--- src/rtl/spi_regif_pkg.sv ---
// Shared types and constants for the SPI register-interface slave.
package spi_regif_pkg;

   typedef enum logic [2:0] {
      ST_IDLE = 3'd0,
      ST_CMD  = 3'd1,
      ST_ADDR = 3'd2,
      ST_DATA = 3'd3,
      ST_HOLD = 3'd4
   } state_t;

   localparam logic CMD_WRITE = 1'b1;
   localparam logic CMD_READ  = 1'b0;

   // Flops in each pin synchroniser chain.
   localparam int unsigned SYNC_STAGES = 2;

   function automatic int unsigned max_u(input int unsigned a, input int unsigned b);
      return (a > b) ? a : b;
   endfunction

endpackage

--- src/rtl/spi_regif_sync.sv ---
// Pin synchroniser for the SPI slave: sclk/ss/mosi enter the clk domain
// through SYNC_STAGES flops; edges are detected and registered, so every
// event and level leaves this block 3 clk after the pin transition.
module spi_regif_sync
   import spi_regif_pkg::*;
#(
   parameter bit CPOL = 1'b0,
   parameter bit CPHA = 1'b0
) (
   input  logic clk,
   input  logic rst,
   input  logic sclk,
   input  logic ss,
   input  logic mosi,
   output logic smp,
   output logic shf,
   output logic ss_fall,
   output logic ss_rise,
   output logic ss_lvl,
   output logic mosi_s
);

   logic [SYNC_STAGES-1:0] sclk_sr;
   logic [SYNC_STAGES-1:0] ss_sr;
   logic [SYNC_STAGES-1:0] mosi_sr;
   logic                   sclk_prev;
   logic                   ss_prev;
   logic                   sclk_c;
   logic                   ss_c;
   logic                   lead_c;
   logic                   trail_c;

   assign sclk_c  = sclk_sr[SYNC_STAGES-1];
   assign ss_c    = ss_sr[SYNC_STAGES-1];
   // Leading edge leaves the CPOL idle level, trailing edge returns to it.
   assign lead_c  = CPOL ? (sclk_prev & ~sclk_c) : (~sclk_prev & sclk_c);
   assign trail_c = CPOL ? (~sclk_prev & sclk_c) : (sclk_prev & ~sclk_c);

   // Synchronise pins and register mode-selected edge events.
   // ss resets low so a select already active at reset release is not seen
   // as a fresh falling edge.
   always_ff @(posedge clk or negedge rst) begin
      if (!rst) begin
         sclk_sr   <= {SYNC_STAGES{CPOL}};
         ss_sr     <= '0;
         mosi_sr   <= '0;
         sclk_prev <= CPOL;
         ss_prev   <= 1'b0;
         smp       <= 1'b0;
         shf       <= 1'b0;
         ss_fall   <= 1'b0;
         ss_rise   <= 1'b0;
         ss_lvl    <= 1'b0;
         mosi_s    <= 1'b0;
      end else begin
         sclk_sr   <= {sclk_sr[SYNC_STAGES-2:0], sclk};
         ss_sr     <= {ss_sr[SYNC_STAGES-2:0], ss};
         mosi_sr   <= {mosi_sr[SYNC_STAGES-2:0], mosi};
         sclk_prev <= sclk_c;
         ss_prev   <= ss_c;
         smp       <= CPHA ? trail_c : lead_c;
         shf       <= CPHA ? lead_c : trail_c;
         ss_fall   <= ss_prev & ~ss_c;
         ss_rise   <= ~ss_prev & ss_c;
         ss_lvl    <= ss_c;
         mosi_s    <= mosi_sr[SYNC_STAGES-1];
      end
   end

endmodule

--- src/rtl/spi_regif_slave.sv ---
// SPI slave bridging an external master to the register bank.
// Frame: cmd bit, ADDR_W address bits, DATA_W data bits, MSB first.
// Optional macro SPI_REGIF_BURST_EN: auto-increment burst instead of HOLD.
module spi_regif_slave
   import spi_regif_pkg::*;
#(
   parameter bit          CPOL   = 1'b0,
   parameter bit          CPHA   = 1'b0,
   parameter int unsigned ADDR_W = 7,
   parameter int unsigned DATA_W = 32
) (
   input  logic              clk,
   input  logic              rst,
   input  logic              sclk,
   input  logic              ss,
   input  logic              mosi,
   output logic              miso,
   output logic              miso_oe,
   output logic [ADDR_W-1:0] address,
   output logic [DATA_W-1:0] data_out,
   output logic              we,
   output logic              re,
   input  logic [DATA_W-1:0] data_in,
   output logic              busy,
   output logic              frame_err
);

   localparam int unsigned SH_W  = max_u(ADDR_W, DATA_W);
   localparam int unsigned CNT_W = $clog2(SH_W + 1);
   localparam logic [CNT_W-1:0] ADDR_LAST = CNT_W'(ADDR_W - 1);
   localparam logic [CNT_W-1:0] DATA_LAST = CNT_W'(DATA_W - 1);

   logic smp, shf, ss_fall, ss_rise, ss_lvl, mosi_s;

   state_t            state, state_d, st_c;
   logic [CNT_W-1:0]  cnt, cnt_d;
   logic              cmd_wr, cmd_wr_d;
   logic [SH_W-2:0]   sh, sh_d;
   logic [SH_W-1:0]   sh_n_c;
   logic [ADDR_W-1:0] addr_q, addr_q_d;
   logic [DATA_W-1:0] tx, tx_d;
   logic              rd_pend, rd_pend_d;
   logic              wd, wd_d;
   logic              armed, armed_d;
   logic              fin_c;
   logic              miso_d, oe_d, we_d, re_d, busy_d, err_d;
   logic [ADDR_W-1:0] address_d;
   logic [DATA_W-1:0] data_out_d;

   spi_regif_sync #(.CPOL(CPOL), .CPHA(CPHA)) u_sync (
      .clk     (clk),
      .rst     (rst),
      .sclk    (sclk),
      .ss      (ss),
      .mosi    (mosi),
      .smp     (smp),
      .shf     (shf),
      .ss_fall (ss_fall),
      .ss_rise (ss_rise),
      .ss_lvl  (ss_lvl),
      .mosi_s  (mosi_s)
   );

   assign sh_n_c = {sh, mosi_s};

   // State register and all registered datapath/outputs.
   always_ff @(posedge clk or negedge rst) begin
      if (!rst) begin
         state     <= ST_IDLE;
         cnt       <= '0;
         cmd_wr    <= CMD_READ;
         sh        <= '0;
         addr_q    <= '0;
         tx        <= '0;
         rd_pend   <= 1'b0;
         wd        <= 1'b0;
         armed     <= 1'b0;
         miso      <= 1'b0;
         miso_oe   <= 1'b0;
         address   <= '0;
         data_out  <= '0;
         we        <= 1'b0;
         re        <= 1'b0;
         busy      <= 1'b0;
         frame_err <= 1'b0;
      end else begin
         state     <= state_d;
         cnt       <= cnt_d;
         cmd_wr    <= cmd_wr_d;
         sh        <= sh_d;
         addr_q    <= addr_q_d;
         tx        <= tx_d;
         rd_pend   <= rd_pend_d;
         wd        <= wd_d;
         armed     <= armed_d;
         miso      <= miso_d;
         miso_oe   <= oe_d;
         address   <= address_d;
         data_out  <= data_out_d;
         we        <= we_d;
         re        <= re_d;
         busy      <= busy_d;
         frame_err <= err_d;
      end
   end

   // Next-state, bit counting, shifting and strobe generation.
   always_comb begin
      state_d    = state;
      cnt_d      = cnt;
      cmd_wr_d   = cmd_wr;
      sh_d       = sh;
      addr_q_d   = addr_q;
      tx_d       = tx;
      rd_pend_d  = re;
      wd_d       = wd;
      armed_d    = armed | ss_lvl;
      fin_c      = 1'b0;
      miso_d     = miso;
      address_d  = address;
      data_out_d = data_out;
      we_d       = 1'b0;
      re_d       = 1'b0;
      err_d      = 1'b0;

      // Read data arrives one clk after the re strobe.
      if (rd_pend) tx_d = data_in;

      case (state)
         ST_IDLE: begin
            if (ss_fall && armed) begin
               state_d = ST_CMD;
               cnt_d   = '0;
               wd_d    = 1'b0;
            end
         end
         ST_CMD: begin
            if (smp) begin
               cmd_wr_d = mosi_s;
               state_d  = ST_ADDR;
               cnt_d    = '0;
            end
         end
         ST_ADDR: begin
            if (smp) begin
               sh_d = sh_n_c[SH_W-2:0];
               if (cnt == ADDR_LAST) begin
                  addr_q_d = sh_n_c[ADDR_W-1:0];
                  state_d  = ST_DATA;
                  cnt_d    = '0;
                  fin_c    = 1'b1;
                  if (cmd_wr == CMD_READ) begin
                     address_d = sh_n_c[ADDR_W-1:0];
                     re_d      = 1'b1;
                  end
               end else begin
                  cnt_d = cnt + CNT_W'(1);
               end
            end
         end
         ST_DATA: begin
            if (shf && (cmd_wr == CMD_READ)) begin
               miso_d = tx[DATA_W-1];
               tx_d   = {tx[DATA_W-2:0], 1'b0};
            end
            if (smp) begin
               sh_d = sh_n_c[SH_W-2:0];
               if (cnt == DATA_LAST) begin
                  cnt_d = '0;
                  fin_c = 1'b1;
                  wd_d  = 1'b1;
                  if (cmd_wr == CMD_WRITE) begin
                     we_d       = 1'b1;
                     address_d  = addr_q;
                     data_out_d = sh_n_c[DATA_W-1:0];
                  end
`ifdef SPI_REGIF_BURST_EN
                  addr_q_d = addr_q + ADDR_W'(1);
                  if (cmd_wr == CMD_READ) begin
                     address_d = addr_q + ADDR_W'(1);
                     re_d      = 1'b1;
                  end
`else
                  state_d = ST_HOLD;
`endif
               end else begin
                  cnt_d = cnt + CNT_W'(1);
               end
            end
         end
         ST_HOLD: begin
            state_d = ST_HOLD;
         end
         default: begin
            state_d = ST_IDLE;
         end
      endcase

      // ss rise aborts after any same-cycle sample; only a partial word errors.
      st_c = state_d;
      if (ss_rise && (state != ST_IDLE)) begin
         state_d = ST_IDLE;
         err_d   = (st_c == ST_CMD) || (st_c == ST_ADDR) ||
                   ((st_c == ST_DATA) && ((cnt_d != '0) || !(fin_c || wd_d)));
      end

      if ((state_d != ST_DATA) || (cmd_wr_d == CMD_WRITE)) miso_d = 1'b0;
      oe_d   = armed_d & ~ss_lvl;
      busy_d = (state_d != ST_IDLE);
   end

endmodule

--- config.mk ---
export PLATFORM = asap7
export DESIGN_NAME = spi_regif_slave
export DESIGN_NICKNAME = d
export VERILOG_FILES = /design/src/rtl/spi_regif_pkg.sv /design/src/rtl/spi_regif_sync.sv /design/src/rtl/spi_regif_slave.sv
export SDC_FILE = /design/constraint.sdc
export NUM_CORES = 1
export LEC_CHECK = 0
export BUFFER_PORTS_ARGS = -buffer_cell BUFx2_ASAP7_75t_R
export CORE_AREA = 1 1 16.6 16.8
export CORNER = BC
export DETAILED_ROUTE_END_ITERATION = 16
export DIE_AREA = 0 0 17.6 17.8
export SLEW_MARGIN = 20
export SYNTH_ARGS = -nofsm -noshare
export SYNTH_HDL_FRONTEND = slang
export SYNTH_HIERARCHICAL = 1
export SYNTH_MINIMUM_KEEP_SIZE = 0
export SYNTH_SLANG_ARGS = --single-unit
--- constraint.sdc ---
# times in ps, capacitances in fF
create_clock -name clk -period 320 [get_ports clk]
set_clock_uncertainty 20 [all_clocks]
set_input_delay 64 -clock clk [delete_from_list [all_inputs] [get_ports clk]]
set_output_delay 64 -clock clk [all_outputs]
set_load 1 [all_outputs]
After elaboration in Yosys (flattened, before gate mapping)
Cells that the tools add are included.
Operators by class
  bitwise logic cells: 11
  reduce and logical (&&, ||, !) cells: 23
  equality and inequality tests: 16
  add/subtract/negate cells: 1
  muxes and demuxes: 48
Operator list (count)
  $mux W32: 3
  $mux W7: 6
  $mux W6: 6
  $pmux W6 S4: 1
  $mux W1: 21
  $mux W3: 7
  $pmux W3 S5: 1
  $pmux W7 S2: 1
  $eq A3 B2 Y1 const B: 4
  $ne A2 B2 Y1 const B: 4
  $reduce_and A7 Y1: 1
  $add A6 B1 Y6 const B: 1
  $eq A3 B1 Y1 const B: 2
  $eq A6 B3 Y1 const B: 1
  $eq A6 B5 Y1 const B: 1
  $reduce_bool A2 Y1: 3
  $reduce_bool A3 Y1: 2
  $reduce_bool A6 Y1: 1
  $and A1 B1 Y1: 5
  $logic_or A1 B1 Y1: 5
  $not A1 Y1: 5
  $logic_and A1 B1 Y1: 4
  $ne A2 B1 Y1 const B: 2
  $pmux W1 S2: 2
  9 further kinds: 10
Storage, ports and cells
  register bits after elaboration: 141
  input bits: 37
  word-level logic and storage cells: 126
  output and inout port bits: 45

Depth between registers and ports, before layout
  depth after elaboration: 10
  mapped depth: 9
  gate-level depth less buffers: 7

Modules after synthesis
The synthesis kept the hierarchy.
By module, submodules not included
  spi_regif_slave: cells an instance 578, seq. area each 48.522 sq um, area each 89.113 sq um, times used 1
  spi_regif_sync: cells an instance 30, seq. area each 4.928 sq um, area each 6.138 sq um, times used 1

Worst setup path before layout
OpenSTA, ideal clock, no wires.
  path type: flip-flop to flip-flop
  start point: reg cnt[1]
  end point: reg data_out[1]
  library setup time: 14.7 ps
  data arrival time: 202.4 ps
  period minus slack after synthesis: 237.1 ps
  cell stages (with the launch flop): 7
  path buffers: 2
  slack: 82.9 ps
  data required time: 285.3 ps
  cells stage by stage: DFFASRHQNx1 > OR5x1 > INVx1 > AND5x1 > BUFx2 > BUFx3 > OA21x2
On the way
  cells in the longest elaborated chain, start to end: 2
Ends and longest elaborated chain
  from (decl): line spi_regif_slave.sv:36  | logic [CNT_W-1:0] cnt, cnt_d;
  from (signal assigned): line spi_regif_slave.sv:88  | cnt <= cnt_d;
  $eq A6 B5 Y1: line spi_regif_slave.sv:168  | if (cnt == DATA_LAST) begin
  $reduce_and A4 Y1 (no line)
  to (signal assigned): line spi_regif_slave.sv:99  | data_out <= data_out_d;
  to (decl): line spi_regif_slave.sv:20  | output logic [DATA_W-1:0] data_out,
Every way passes these cells.
A chain may end at the register's enable or synchronous reset.

Worst setup path in the final report
  start point: reg cnt[1]
  end point: reg data_out[23]
Same word-level chain as after synthesis.

==> impl_metrics.yaml <==
sta:
  final_max_slew_viol_count: 0
  max_freq_mhz: 3690
  setup-tns-final_ps: 0
  setup_viol: 0
  tightest_slew_ps: 119
  period_share_pct: 84.7
  max_slew_margin_pct: 62.8
  fin_crit_ps: 271
  hold_viol: 0
  grt_setup_unrepaired: "false"
cts:
  cts.sinks: 141
  htree_levels: 4
  cts.clk_slew.worst_paths_ps: 12
  numCtsBuffers: 17
  cts_resized: 0
  clkLatencyLatePin_ps: 67
  cts_tree: "done"
  clockRootBuffer: "BUFx4"
  clockBufferDepth: 2
floorplanning:
  rows: 58
  core_um2: 244
  start_util_pct: 39.1
  fp.dieW_um: 17.6
  ios: 82
  die_h_um: 17.8
  die_area_um2: 313
synth:
  synthSimpleGateAreaFrac_pct: 16.8
  synth.top_cells.by_area: "DFFASRHQNx1, AOI21x1, NAND2x1"
  synth-compound-area-share_pct: 19.8
  synth-seq-cells: 141
  synth_area_um2: 95.3
  postSynthCellCount: 608
  synth.avg_cell_area_um2: 0.157
  synth.distinct_cells: 33
  synthXorXnorAreaFrac_pct: 0.168
  ys_warn_count: 33
  yosys_most_used_dff: "DFFASRHQNx1"
  synth_seq_area_share_pct: 56.1
  synth.largest_area_cell: "DFFASRHQNx1"
  synth_comb_area_leader: "compound AO/OA/AOI/OAI gates"
  netlist.area_leader.share_pct: 56.1
  yosys-top-cells-count: "DFFASRHQNx1, INVx1, AOI21x1, NAND2x1, AND2x2"
  ys_async_sr_fraction_pct: 100
  synthAdderAreaFrac_pct: 0
  synth_most_common_cell: "DFFASRHQNx1"
routing:
  ant_nets: 0
  firstDrtPassIters: 4
  vias: 6017
  drt-initial-drc-count: 136
  post_drt_via_cell_ratio: 6.27
  wl_per_cell_um: 1.77
  route.detailed.drc: 0
  drt-total-wl_mm: 1.69
grt:
  grt_max_degree: 41
  grt_pass1_vias: 5850
  grtUsageTotal_pct: 6.91
  grt_pass1_wl_mm: 2.81
  overflow: 0
placement:
  portBuffers: 81
  gp_congestion: 0.521
  dp_hpwl_mm: 1.22
pwr:
  combPwrFrac_pct: 18.1
  power_switching_share_pct: 32.5
  power_w: 0.00174
  p_seq_share_pct: 44.5
  leakage_nw: 60.7
  p_int_w: 0.00117
  ir_drop_mv: 4.49
  power.switching_w: 0.000565
  power-per-cell-area_nw_per_um2: 15100
  p_clk_share_pct: 37.4
critical_path:
  rr_worst_depth: 5
  crit_chain: "OR5x1 > INVx1 > AND5x2 > BUFx6f > OA21x2"
  arrival_ps: 299
  r2r-start: "cnt[1]"
  max_stage_delay_ps: 57
  crit_path_start_kind: "flip-flop"
  cp.required_ps: 348
  worstSetupPathType: "flip-flop to flip-flop"
  crit_start: "cnt[1]"
  cp-end-kind: "flip-flop"
  critPathMaxFanout: 24
  critPathSlowestCell: "DFFASRHQNx1"
finish:
  antenna_cells: 0
  nNetsFinal: 868
  final_util_pct: 47.1
  drive_above_1_share_pct: 32.4
  syn_to_final_growth_pct: 20.5
outcome:
  status: "complete, no violations"
min_path:
  min_path_type: "input pin to asynchronous set/reset pin"
job:
  maxCapViolations: 0
-- state kept, by name, summed over array words and instances, names as in the netlist, 2 cells and up --
name,cells
address,7
u_sync/mosi_sr,2
u_sync/ss_sr,2
u_sync/sclk_sr,2
addr_q,7
cnt,6
state,3
data_out,32
sh,31
tx,32
-- layer usage --
metal / global-route usage [%] / wire [um] / part of all wire (%)
M2: 15.4 / 635 / 38
M3: 14.2 / 890 / 53
M4: 2.04 / 108 / 6.4
M5: 2.34 / 58 / 3.4
M6: 0 / 0 / 0
M7: 0 / 0 / 0
-- what timing repair did --
item	CTS	global route
endpoints found under the hold margin	38	7
hold buffers	7	2
setup buffers	0	0
-- path summary, 6_finish.rpt --
path	end	slack (ps)
max	data_out[23]	49
min	data_out[27]	4
max reg2reg	data_out[23]	49
min reg2reg	u_sync/mosi_s	7
max in group asynchronous	data_out[0]	175
min in group clk	u_sync/ss_sr[0]	4
-- power by group through the flow --
| stage | sequential (W) | combinational (W) | clock, W |
|---|---|---|---|
| after CTS | 0.000775 | 0.000314 | 0.000657 |
| after global routing | 0.000782 | 0.000333 | 0.000677 |
| after global placement | 0.000784 | 0.000307 | 0 |
| after floorplan | 0.000754 | 0.000289 | 0 |
| final | 0.000773 | 0.000313 | 0.000649 |
| after detailed placement | 0.000786 | 0.000311 | 0 |
-- critical path: cells and delay by family, from the launching register on --
kind | cells | cell delay, ps
buf+inv | 2 | 44
compound gates | 1 | 22
flops | 1 | 57
simple gates | 2 | 99
-- per-stage QoR --
step	cell area [um^2]	cells	hold slack [ps]	worst slack, ps
after CTS	115	957	1.54	54.8
after floorplan	101	747	10.8	82.9
final	115	959	4.34	48.9
after detailed placement	109	919	11.2	56.4
after global placement	109	919	11.1	60.1
after global routing	115	959	0.606	43.6
-- final cells by class --
class / count / area [um^2]
clock buffer: 22 / 4.20
clock inverter: 9 / 0.729
fill: 1269 / 129
inverter: 79 / 3.57
multi-input combinational: 347 / 35.2
sequential: 141 / 53.5
tap: 116 / 3.38
tie: 141 / 6.17
timing repair buffer: 104 / 8.09
-- placed cells by master, fill, tap and decap left out --
cell type / instances
OR4x1: 3
AO21x2: 1
NOR3x1: 2
NOR2x1: 21
AND3x2: 1
BUFx3: 10
AND5x1: 1
OR2x4: 1
AND2x4: 3
AO32x1: 3
AO22x1: 1
TIEHIx1: 141
AND3x1: 6
AO21x1: 20
INVx4: 5
OA21x2: 34
OR5x1: 3
XOR2x2: 1
INVx1: 76
INVx5: 1
OA211x2: 35
OR3x1: 5
OR2x2: 4
BUFx6f: 5
AND4x2: 1
AND2x2: 52
OAI21x1: 4
INVx3: 6
AOI21x1: 71
AND5x2: 1
NAND2x1: 69
BUFx8: 3
AND4x1: 3
BUFx2: 90
BUFx12: 1
BUFx4: 1
BUFx10: 16
OA31x2: 1
DFFASRHQNx1: 141
-- cells by family (layout without fill, tap and decap cells) --
group,Yosys count,in the layout
AND/OR/NAND/NOR,176,176
flip-flops,141,141
buffers and inverters,118,214
AO/OA/AOI/OAI,170,170
other,2,141
XOR/XNOR,1,1
No activity file was read; power rests on OpenSTA's default activity.
